## config.mk

```make
export PLATFORM = asap7
export DESIGN_NAME = znc_flag_unit
export DESIGN_NICKNAME = d
export VERILOG_FILES = /design/src/rtl/znc_flag_unit.sv
export SDC_FILE = /design/constraint.sdc
export NUM_CORES = 1
export LEC_CHECK = 0
export BUFFER_PORTS_ARGS = -buffer_cell BUFx4_ASAP7_75t_R
export CAP_MARGIN = 20
export CORE_ASPECT_RATIO = 0.5
export CORE_MARGIN = 1.2
export CORE_UTILIZATION = 40
export CORNER = BC
export CTS_BUF_LIST = BUFx2_ASAP7_75t_R BUFx4_ASAP7_75t_R BUFx8_ASAP7_75t_R
export DETAILED_ROUTE_END_ITERATION = 8
export PLACE_DENSITY = 0.8
export SLEW_MARGIN = 20
export SYNTH_ARGS = -nofsm -noshare
export SYNTH_HDL_FRONTEND = slang
export SYNTH_SLANG_ARGS = --single-unit
```

## constraint.sdc

```tcl
# times in ps, capacitances in fF
create_clock -name clk -period 330 [get_ports clk]
set_input_delay 16.5 -clock clk [delete_from_list [all_inputs] [get_ports clk]]
set_output_delay 16.5 -clock clk [all_outputs]
set_load 0.5 [all_outputs]
```

## src/rtl/znc_flag_unit.sv

```systemverilog
// Condition-flag unit: derives {Z,N,C,V} from an add/subtract result,
// holds them in a register and saves/restores them through a small stack.
// Misuse of the stack raises a sticky error that only clr_err or rst clears.
module znc_flag_unit #(
   parameter int WIDTH = 16,
   parameter int DEPTH = 4
) (
   input  logic             clk,
   input  logic             rst,
   input  logic [WIDTH-1:0] op_a,
   input  logic [WIDTH-1:0] op_b,
   input  logic [WIDTH-1:0] result,
   input  logic             sub,
   input  logic             upd,
   input  logic             push,
   input  logic             pop,
   input  logic             clr_err,
   output logic [3:0]       flags,
   output logic             stk_full,
   output logic             stk_empty,
   output logic             err
);

   // Count must represent 0..DEPTH inclusive; the address only needs 0..DEPTH-1.
   localparam int PW = $clog2(DEPTH + 1);
   localparam int AW = (DEPTH > 1) ? $clog2(DEPTH) : 1;

   logic [3:0]    flags_q, flags_d;
   logic [PW-1:0] count_q, count_d;
   logic          err_q, err_d;
   logic [3:0]    stack_q [2**AW];

   logic          a, b, r;
   logic [3:0]    new_flags;
   logic [PW-1:0] count_m1;
   logic [AW-1:0] wr_idx, rd_idx;
   logic          is_full, is_empty;
   logic          do_push, do_pop, err_event;

   assign a = op_a[WIDTH-1];
   assign b = op_b[WIDTH-1];
   assign r = result[WIDTH-1];

   assign is_full   = (count_q == PW'(DEPTH));
   assign is_empty  = (count_q == '0);
   assign count_m1  = count_q - PW'(1);
   assign wr_idx    = count_q[AW-1:0];
   assign rd_idx    = count_m1[AW-1:0];

   // Only a lone push/pop that the stack can honour touches it; everything
   // else that asks for the stack is misuse.
   assign do_push   = push & ~pop & ~is_full;
   assign do_pop    = pop & ~push & ~is_empty;
   assign err_event = (push & pop) | (push & ~pop & is_full) | (pop & ~push & is_empty);

   // Candidate flags from operand/result sign bits; C is carry for add, borrow for sub.
   always_comb begin
      // NOTE: every variable gets a value before any branch so no latch is inferred.
      new_flags    = '0;
      new_flags[3] = (result == '0);
      new_flags[2] = r;
      if (sub) begin
         new_flags[1] = (~a & b) | (~a & r) | (b & r);
         new_flags[0] = (a != b) & (r != a);
      end else begin
         new_flags[1] = (a & b) | (a & ~r) | (b & ~r);
         new_flags[0] = (a == b) & (r != a);
      end
   end

   // Next-state selection: a legal pop overrides upd; otherwise upd loads.
   always_comb begin
      flags_d = flags_q;
      count_d = count_q;
      err_d   = err_q;
      if (do_pop) begin
         flags_d = stack_q[rd_idx];
         count_d = count_m1;
      end else if (upd) begin
         flags_d = new_flags;
      end
      if (do_push) begin
         count_d = count_q + PW'(1);
      end
      // An error in the same cycle as clr_err wins so no event is lost.
      if (err_event) begin
         err_d = 1'b1;
      end else if (clr_err) begin
         err_d = 1'b0;
      end
   end

   // Control state register with synchronous reset.
   always_ff @(posedge clk) begin
      // NOTE: non-blocking assignments keep every register sampling pre-edge values.
      if (rst) begin
         flags_q <= '0;
         count_q <= '0;
         err_q   <= 1'b0;
      end else begin
         flags_q <= flags_d;
         count_q <= count_d;
         err_q   <= err_d;
      end
   end

   // Stack storage; a push saves the flags as they were before this edge.
   always_ff @(posedge clk) begin
      // NOTE: storage is deliberately not reset; entries are only read after being pushed.
      if (!rst && do_push) begin
         stack_q[wr_idx] <= flags_q;
      end
   end

   assign flags     = flags_q;
   assign stk_full  = is_full;
   assign stk_empty = is_empty;
   assign err       = err_q;

endmodule

```

# After elaboration in Yosys (flattened, before gate mapping)
# Memory sizes are Yosys's and may differ from the RTL's.
# Index checks and enable logic that the tools add are counted.
# op_classes
n_addsub,2
n_eq_ne,4
mux,9
n_bitwise,27
n_reduce_logical,7
# op_table
op,count
$logic_not A16 Y1,1
$and A1 B1 Y1,15
$mux W4,2
$mux W3,2
$not A1 Y1,6
$or A1 B1 Y1,6
$reduce_bool A2 Y1,3
$mux W1,4
$add A3 B1 Y3 const B,1
$eq A3 B3 Y1 const B,1
$logic_not A3 Y1,1
$sub A3 B1 Y3 const B,1
$mux W2,1
$ne A1 B1 Y1,2
$eq A1 B1 Y1,1
$logic_and A1 B1 Y1,1
$logic_not A1 Y1,1
# word_totals
ff_bits,8
ramBits,16
inputBits,55
out_inout_bits,7
elab_cells,53
memories,1
# memory_table
name,words,word_bits,read_ports,rd_clocked_by_memory_dff,wr,line,rtl
stack_q,4,4,1,0,1,31,logic [3:0] stack_q [2**AW];

# Longest topological paths before layout
# Gate-level depths: netlist of run 1.
# logic_depth
word_depth,7
depth_mapped,5
ltp_nobuf,4

# Worst setup path after synthesis of run 1
# Ideal clock, no wire load.
# synth_path
path_type,reg-to-reg
start,register count_q[1]
end,memory stack_q[3][2]
setup_ps,15.1
arrival_ps,137.4
t_required_ps,314.9
setup_slack_ps,177.6
path_stages_with_launch,6
path_buffers,2
synth_period_minus_slack_ps,152.4
cell_sequence,DFFHQNx1 > BUFx3 > OR5x1 > BUFx2 > NAND2x1 > OA21x2
# synth_between
elab_chain_len,6
# synth_lines
item,line,rtl
start: declaration,29,"logic [PW-1:0] count_q, count_d;"
start signal: assignment,102,count_q <= count_d;
$eq A3 B3 Y1,44,assign is_full = (count_q == PW'(DEPTH));
$not A1 Y1,52,assign do_push = push & ~pop & ~is_full;
$and A1 B1 Y1,52,
$logic_and A1 B1 Y1,110,if (!rst && do_push) begin
$mux W1,110,
$mux W1 (implied by the code),111,stack_q[wr_idx] <= flags_q;
end: declaration,31,
# Several ways; a longest one is shown, not always the timed one.

# Final worst setup path of run 1
# layout_path
start,register count_q[1]
end,memory stack_q[2][3]
# The elaborated chain is that of the path after synthesis.

==> results of run 1 <==
-- worst min-delay path, delay by kind of cell --
family / cells / cell delay, ps
buffers and inverters: 2 / 28
AOI/OAI and AO/OA: 1 / 7
-- registers in the layout (all words and copies together), names as in the netlist --
signal   cells
stack_q     16
flags        4
count_q      3
err          1
-- logic make-up (layout without fill, tap and decap cells) --
logic type / Yosys count / after routing
AO/OA/AOI/OAI: 47 / 47
XOR/XNOR: 3 / 3
buffers and inverters: 27 / 57
flip-flops: 24 / 24
AND/OR/NAND/NOR: 58 / 58
-- area by class of cell --
cell class              count  area share
flip-flops and latches     24       0.294
clock buffers               4      0.0165
multi-input cells         108       0.472
repair buffers             32       0.136
inverters                  21      0.0392
well taps                  34      0.0417
-- power by group through the flow --
stage          sequential, W  clock [W]  combinational [W]
6_report            0.000158  0.0000594          0.0000765
3_5_place_dp        0.000163          0          0.0000761
2_1_floorplan       0.000159          0          0.0000581
3_3_place_gp        0.000162          0          0.0000750
4_1_cts             0.000158  0.0000605          0.0000767
5_1_grt             0.000160  0.0000634          0.0000806
-- layer usage --
metal / vias up / track usage / share of wire
M2: 794 / 0.124 / 0.42
M1: 614 / - / -
M3: 74 / 0.105 / 0.43
M5: 0 / 0.0148 / 0.027
M6: 0 / 0 / 0
M4: 17 / 0.0257 / 0.12
M7: - / 0 / 0
-- cell usage in the layout, fill, tap and decap left out --
master / n
BUFx8: 1
NOR2x1: 4
OA21x2: 20
INVx1: 20
AOI21x1: 6
AOI211x1: 2
BUFx4: 31
XNOR2x2: 1
AO221x1: 1
OR3x1: 7
OAI21x1: 3
OA211x2: 8
OR2x2: 2
AO32x1: 2
NAND2x1: 20
INVx2: 1
AND4x1: 1
XOR2x2: 2
AO21x1: 4
BUFx2: 4
AND3x2: 1
DFFHQNx1: 24
OR3x2: 1
AND3x1: 4
AO22x1: 1
AND5x2: 1
OR5x1: 4
AND2x2: 8
AND5x1: 1
OR4x1: 4
-- timing repair --
item,CTS,global route
resized for setup,0,0
hold endpoints to repair,1,0
hold buffers,1,0
-- final timing paths --
kind | slack [ps] | from | to | depth (start not counted)
max | 129 | count_q[1]$_SDFFE_PP0P_ | stack_q[2][3]$_DFFE_PP_ | 4
min | 3 | rst | flags[3]$_SDFFE_PP0P_ | 3
max reg2reg | 129 | count_q[1]$_SDFFE_PP0P_ | stack_q[2][3]$_DFFE_PP_ | 4
min reg2reg | 37 | stack_q[1][0]$_DFFE_PP_ | stack_q[1][0]$_DFFE_PP_ | 1
-- stage by stage --
stage	total power [W]	std cells	util	cell area [um^2]	setup slack [ps]
detailed placement	0.000239	218	0.517	23.3	131
floorplan	0.000217	159	-	19.6	178
CTS	0.000296	223	0.527	23.8	131
finish	0.000294	223	0.527	23.8	129
global route	0.000304	223	0.527	23.8	121
global placement	0.000237	218	0.517	23.3	133
==> results.yml, run 1 <==
run_status:
  outcome: "complete, no violations"
power_and_ir_drop:
  pwr-share-comb: 0.260
  p_int_w: 0.000215
  clkPwrFrac: 0.202
  switching_share: 0.268
  vdd_drop_max_mv: 3.35
  switching_power_w: 0.0000789
  p_leak_nw: 15.2
  power_frac_seq: 0.538
  powerDensity_nw_per_um2: 12400
route:
  route.m3.wl_um: 161
  wl_per_cell_um: 1.69
  drc: 0
  drt_iter0_drc: 39
  routed-wl-m4_um: 44
  ant_nets: 0
  vias_per_cell: 6.72
  drt-m2-wl_um: 160
  wl_um: 377
  dr.pass1.iters: 4
  vias: 1499
clock_network:
  postCtsSetupRepairBufs: 0
  cts_made_buffers: 3
  clkTransAtPathRegs_ps: 30
  cts_tree: "done"
  cts_buffer_depth: 2
  htree_levels: 1
  insertion_delay_ps: 37
  clockRootBuffer: "BUFx2"
  cts_sinks: 24
floorplanning:
  initial_core_util: 0.435
  core_um2: 45.1
  die_y_um: 7.35
  die_x_um: 12.3
  rows: 17
  ios: 62
  fp.dieArea_um2: 90.5
worst_setup_path:
  slowest_stage: "DFFHQNx1"
  startpoint_type: "register"
  critPathTopFamily: "flip-flops"
  max_stage_delay_ps: 91
  arrival_ps: 230
  path_cells: "INVx2 -> AND5x2 -> NAND2x1 -> OA21x2"
  critPathKind: "register to register"
  worstPathMaxFanout: 21
  cp-end-kind: "register"
  cp.buffers_inverters: 1
  cp.required_ps: 359
layout:
  drive_gt1_frac: 0.429
  regArea_um2: 7.00
  final_nets: 245
  nFillCells: 244
  diodes: 0
  multiInputGateArea_um2: 11.2
  synthToLayoutAreaGrowth_pct: 21.2
yosys:
  synth_comb_area_leader: "simple AND/OR/NAND/NOR gates"
  yosysTopAreaCellShare: 0.357
  synth_xor_area_frac: 0.0245
  syn_inst: 159
  synth_cell_types: 29
  yosys_register_bits: 24
  synth_adder_area_share: 0
  syn_area_um2: 19.6
  yosysTopAreaCell: "DFFHQNx1"
  yosys-top-cells-count: "DFFHQNx1 (24), INVx1 (20), NAND2x1 (20), OA21x2 (20)"
  synthSimpleGateAreaFrac: 0.282
  async_reset_ff_frac: 0
  synth_compound_area_frac: 0.267
  synth_area_leaders: "DFFHQNx1 (36%), OA21x2 (10%), NAND2x1 (8.9%), OA211x2 (4.8%), INVx1 (4.5%)"
  yosysMostFrequentCell: "DFFHQNx1"
  yosysWarnings: 1
  synth_nets: 214
  ys_seq_area_frac: 0.357
  synth_area_per_cell_um2: 0.123
  synthFlopType: "DFFHQNx1"
global_route:
  grt_max_degree: 22
  grt_pass1_vias: 1416
  overflow: 0
  grt.total_usage: 0.0554
  grt_pass1_wl_um: 653
timing:
  skew_ps: 3.47
  rsz0062_at_grt: "no"
  fin_crit_ps: 201
  finalHoldViolations: 0
  slew_headroom: 0.611
  tightestPinTransition_ps: 124
  period_share: 0.610
  finalSetupViolations: 0
  holdWs_ps: 3.34
  fmax_ghz: 4.97
  finalSetupTns_ps: 0
  drv_slew: 0
place:
  place_congestion: 0.540
  dpl.hpwl_um: 303
  port_buffers: 31
min_path:
  hp-class: "input pin to register"
flow_run:
  drv_cap: 0
Power figures use the tool's default switching activity.
==> inputs of run 2 (changes only) <==
- ABC_AREA: unset -> 1
- PLACE_DENSITY: 0.8 -> 0.82
- clock period: 330 -> 160 ps (I/O delays scaled with it)
==> run 2 against run 1 <==
The run now ends with setup timing unresolved. Clock power increased by 73%. Sequential power increased by 120%. Global-route usage decreased by 0.57 points. Power increased to 3.2 times the previous value. Hold slack about the same. Highest routed layer unchanged.
==> results.yml, run 2 <==
run_status:
  outcome: "complete, but fails checks"
  violations: "setup timing"
yosys:
  async_reset_ff_frac: 0
  synth_comb_area_leader: "simple AND/OR/NAND/NOR gates"
  yosys-top-cells-count: "INVx1 (34), NAND2x1 (27), DFFHQNx1 (24), NOR2x1 (24), OAI21x1 (23)"
  yosysMostFrequentCell: "INVx1"
  yosys_register_bits: 24
  synthSimpleGateAreaFrac: 0.279
  syn_area_um2: 21.5
  ys_seq_area_frac: 0.325
  synth_area_per_cell_um2: 0.120
  synth_nets: 234
  synth_compound_area_frac: 0.271
  yosysTopAreaCellShare: 0.325
  yosysTopAreaCell: "DFFHQNx1"
  syn_inst: 179
  yosysWarnings: 1
  synthFlopType: "DFFHQNx1"
  synth_adder_area_share: 0
  synth_area_leaders: "DFFHQNx1 (32%), OAI21x1 (12%), NAND2x1 (11%), NOR2x1 (9.7%), INVx1 (6.9%)"
  synth_xor_area_frac: 0.0372
  synth_cell_types: 21
timing:
  slew_headroom: 0.857
  finalSetupViolations: 25
  rsz0062_at_grt: "yes"
  skew_ps: 3.06
  tightestPinTransition_ps: 45.9
  holdWs_ps: 3.35
  finalSetupTns_ps: -290
  drv_slew: 0
  fin_crit_ps: 176
  finalHoldViolations: 0
  fin_ws_ps: -16.0
  period_share: 1.10
  fmax_ghz: 5.68
power_and_ir_drop:
  vdd_drop_max_mv: 9.79
  power_w: 0.000942
  powerDensity_nw_per_um2: 33500
  p_leak_nw: 18.2
place:
  dpl.hpwl_um: 311
  place_ws_ps: -2.46
  port_buffers: 31
  place_congestion: 0.540
  dp_cells: 251
clock_network:
  htree_levels: 1
  insertion_delay_ps: 37
  cts_made_buffers: 3
  cts_sinks: 24
  clockRootBuffer: "BUFx2"
  clkTransAtPathRegs_ps: 32
  cts_buffer_depth: 2
  cts_tree: "done"
floorplanning:
  fp.dieArea_um2: 97.0
  rows: 18
  die_y_um: 7.59
  ios: 62
  initial_core_util: 0.430
  die_x_um: 12.8
  core_um2: 50.1
worst_setup_path:
  cp.required_ps: 188
  cp.buffers_inverters: 2
  critPathTopFamily: "simple AND/OR/NAND/NOR gates"
  critPathKind: "register to register"
  path_cells: "NAND2x2 -> BUFx6f -> NOR2x2 -> INVx3 -> NAND2x2 -> NOR2x2 -> AND2x4 -> NAND2x1 -> OAI21x1"
  max_stage_delay_ps: 51
  worstPathMaxFanout: 8
  startpoint_type: "register"
  cp-end-kind: "register"
  arrival_ps: 204
  slowest_stage: "DFFHQNx2"
layout:
  layoutNonFillerInstCount: 269
  drive_gt1_frac: 0.369
  nFillCells: 238
  diodes: 0
  synthToLayoutAreaGrowth_pct: 30.4
  layout_commonest_cell: "INVx1"
  final_cell_mix: "INVx1 (31), BUFx4 (29), NAND2x1 (26), NOR2x1 (24), OAI21x1 (23)"
  largest_register: "stack_q"
  largest_register_ffs: 16
  final_nets: 289
min_path:
  hp-class: "input pin to register"
route:
  vias_per_cell: 5.79
  dr.pass1.iters: 3
  drc: 0
  drt_iter0_drc: 18
  wl_um: 388
  ant_nets: 0
  wl_per_cell_um: 1.44
  vias: 1557
global_route:
  grt_max_degree: 15
  grt.total_usage: 0.0497
  gr-usage-m3: 0.101
  busiest_layer: "M2"
  overflow: 0
  grt_pass1_vias: 1536
  use_m2: 0.105
  grt_use_m4: 0.0147
  grt_pass1_wl_um: 644
flow_run:
  drv_cap: 0
[run 2: changes by cell type after synthesis, moves of 5 or more]
cell / delta
NAND2x1: +7
OA211x2: -8
OR3x1: -7
AND2x2: -8
OA21x2: -16
AOI22x1: +5
INVx1: +14
OAI21x1: +20
NOR2x1: +20
NAND2x2: +5
[run 2: final cells by class]
class,instances,area [um^2],share of cell area
Sequential cell,24,7.04,0.251
Clock inverter,1,0.0729,0.00259
Multi-Input combinational cell,116,12.7,0.452
Timing Repair Buffer,53,5.29,0.188
Clock buffer,3,0.219,0.00778
Tap cell,36,1.05,0.0373
Inverter,36,1.74,0.0617
[run 2: timing repair]
item                                   in CTS  in global routing
pin swaps                                  23                  5
setup endpoints to repair                  18                 25
endpoints found under the hold margin       8                  0
resized for setup                           4                  8
setup buffers                               6                  4
hold buffers                                4                  0
[run 2: metal layers]
layer | vias to the layer above | wire length [um]
M1 | 664 | -
M2 | 797 | 146
M3 | 70 | 180
M4 | 26 | 32
M5 | 0 | 29
M6 | 0 | 0
M7 | - | 0
[run 2: power breakdown]
group | switching (W) | total [W] | internal (W)
sequential | 0.0000349 | 0.000351 | 0.000316
clock | 0.0000737 | 0.000103 | 0.0000295
combinational | 0.000243 | 0.000488 | 0.000245
[run 2: cells by family after synthesis]
group,after synthesis
AND/OR/NAND/NOR,62
AO/OA/AOI/OAI,49
buffers and inverters,39
flip-flops,24
XOR/XNOR,5
[run 2: final timing paths]
path | start | to | slack (ps) | cells past startpoint
worst min-delay path | upd | flags[2]$_SDFFE_PP0P_ | 3 | 5
worst max-delay path | count_q[0]$_SDFFE_PP0P_ | stack_q[0][1]$_DFFE_PP_ | -16 | 9
worst min register to register | stack_q[0][1]$_DFFE_PP_ | stack_q[0][1]$_DFFE_PP_ | 36 | 1
worst max register to register | count_q[0]$_SDFFE_PP0P_ | stack_q[0][1]$_DFFE_PP_ | -16 | 9
[run 2: through the flow]
step / instance area, um^2 / util
after floorplan: 21.6 / -
after detailed placement: 26.3 / 0.525
after global routing: 28.1 / 0.561
final: 28.1 / 0.561
after CTS: 27.5 / 0.549
after global placement: 26.3 / 0.525
[run 2: tightest hold or removal path: cells and delay by family]
| family | cells | cell delay [ps] |
|---|---|---|
| buffers and inverters | 2 | 23 |
| AOI/OAI and AO/OA | 3 | 22 |
==> inputs of run 3 (changes only) <==
- CELL_PAD_IN_SITES_DETAIL_PLACEMENT: unset -> 1
- CELL_PAD_IN_SITES_GLOBAL_PLACEMENT: unset -> 1
- PLACE_DENSITY: 0.82 -> 0.95
- clock period: 160 -> 210 ps (I/O delays scaled with it)
==> run 3 against run 2 <==
The run now ends clean. Final area down 7.0%. Critical path depth down 2. Wire length up 4.9%. Highest routed layer unchanged.
==> results.yml, run 3 (synthesis gave the netlist of run 2 again) <==
run_status:
  outcome: "complete, no violations"
timing:
  fmax_ghz: 5.18
  fin_crit_ps: 193
  fin_ws_ps: 17.0
  finalHoldViolations: 0
  finalSetupTns_ps: 0
  period_share: 0.919
  finalSetupViolations: 0
  rsz0062_at_grt: "no"
  slew_headroom: 0.818
  drv_slew: 0
  skew_ps: 3.84
  tightestPinTransition_ps: 58.3
floorplanning:
  die_y_um: 7.59
  die_x_um: 12.8
  fp.dieArea_um2: 97.0
  ios: 62
  core_um2: 50.1
  initial_core_util: 0.430
  rows: 18
route:
  ant_nets: 0
  wl_per_cell_um: 1.62
  dr.pass1.iters: 3
  vias: 1475
  wl_um: 407
  routed-wl-m4_um: 18
  route.m3.wl_um: 197
  drt_iter0_drc: 10
  vias_per_cell: 5.85
  drt-m2-wl_um: 163
  drc: 0
global_route:
  grt.total_usage: 0.0548
  busiest_layer: "M3"
  grt_use_m4: 0.0163
  grt_pass1_wl_um: 691
  gr-usage-m3: 0.114
  use_m2: 0.110
  grt_max_degree: 15
  overflow: 0
  grt_pass1_vias: 1588
min_path:
  hold_depth: 5
  hp-start: "op_b[15]"
  hp-class: "input pin to register"
place:
  port_buffers: 31
  place_ws_ps: 21.4
  place_congestion: 0.542
  dp_cells: 244
  placed_area_um2: 25.6
  dpl.hpwl_um: 331
layout:
  multiInputGateArea_um2: 12.6
  fin_area_um2: 26.1
  final_cell_mix: "INVx1 (34), BUFx4 (31), NAND2x1 (27), NOR2x1 (24), DFFHQNx1 (24)"
  final_nets: 272
  diodes: 0
  largest_register_ffs: 16
  largest_register: "stack_q"
  utilization: 0.522
  nFillCells: 356
  synthToLayoutAreaGrowth_pct: 21.3
  regArea_um2: 7.00
  layoutNonFillerInstCount: 252
  drive_gt1_frac: 0.287
  layout_commonest_cell: "INVx1"
worst_setup_path:
  cpMostUsedCell: "AOI21x1"
  path_cells: "NAND2x2 -> OAI21x1 -> NOR2x2 -> INVx1 -> AOI21x1 -> NOR2x1 -> AOI21x1"
  rr_worst_depth: 7
  cp.required_ps: 239
  critPathKind: "register to register"
  cp-startpoint: "count_q[0]$_SDFFE_PP0P_"
  worstPathMaxFanout: 5
  r2r-start: "count_q[0]$_SDFFE_PP0P_"
  arrival_ps: 222
  slowest_stage: "DFFHQNx1"
  max_stage_delay_ps: 55
  cp-end-kind: "register"
  startpoint_type: "register"
clock_network:
  clockRootBuffer: "BUFx2"
  clkTransAtPathRegs_ps: 33
  insertion_delay_ps: 38
  postCtsSetupRepairBufs: 0
  cts_sinks: 24
  cts_buffer_depth: 2
  hold_buffers: 4
  cts_tree: "done"
  htree_levels: 1
  cts_resized: 0
  cts_made_buffers: 3
power_and_ir_drop:
  p_int_w: 0.000378
  power_frac_seq: 0.432
  pwr-share-comb: 0.440
  switching_power_w: 0.000244
  powerDensity_nw_per_um2: 23800
  vdd_drop_max_mv: 7.01
  clkPwrFrac: 0.128
  p_leak_nw: 15.9
  switching_share: 0.392
flow_run:
  drv_cap: 0
-- run 3: changes by cell type in the layout (fill, tap and decap cells not counted), moves of 2 or more --
cell,change
BUFx3,-14
BUFx4,+2
BUFx6f,-5
DFFHQNx1,+3
DFFHQNx2,-3
INVx1,+3
-- run 3: power by group through the flow --
stage | clock [W] | combinational (W) | sequential (W)
6_report | 0.0000795 | 0.000274 | 0.000269
5_1_grt | 0.0000841 | 0.000288 | 0.000271
4_1_cts | 0.0000805 | 0.000275 | 0.000269
3_5_place_dp | 0 | 0.000273 | 0.000276
3_3_place_gp | 0 | 0.000267 | 0.000275
2_1_floorplan | 0 | 0.000215 | 0.000274
-- run 3: critical path: cells and delay by family (launching register included) --
kind / cells / cell delay, ps
buf+inv: 1 / 21
compound gates: 3 / 45
flops: 1 / 55
simple gates: 3 / 59
-- run 3: cell type report --
type                       instances  area share
sequential                        24       0.268
timing repair buffer              36       0.136
inverter                          36      0.0619
clock inverter                     1     0.00279
multi-input combinational        116       0.484
clock buffer                       3     0.00837
tap                               36      0.0402
-- run 3: final timing paths --
check,endpoint,slack (ps)
max,flags[0]$_SDFFE_PP0P_,17
max reg2reg,flags[0]$_SDFFE_PP0P_,17
min,flags[1]$_SDFFE_PP0P_,3
min reg2reg,stack_q[0][3]$_DFFE_PP_,36
-- run 3: stage by stage --
stage               hold slack (ps)  power [W]
global placement               31.3   0.000542
floorplan                      19.9   0.000489
finish                         3.39   0.000622
detailed placement             31.6   0.000549
global route                   3.78   0.000643
CTS                            2.88   0.000624
-- run 3: per-layer routing --
layer  vias to the layer above  part of all wire
M6                           0                 0
M4                          22             0.044
M5                           0             0.069
M7                           -                 0
M1                         630                 -
M2                         776              0.40
M3                          47              0.48
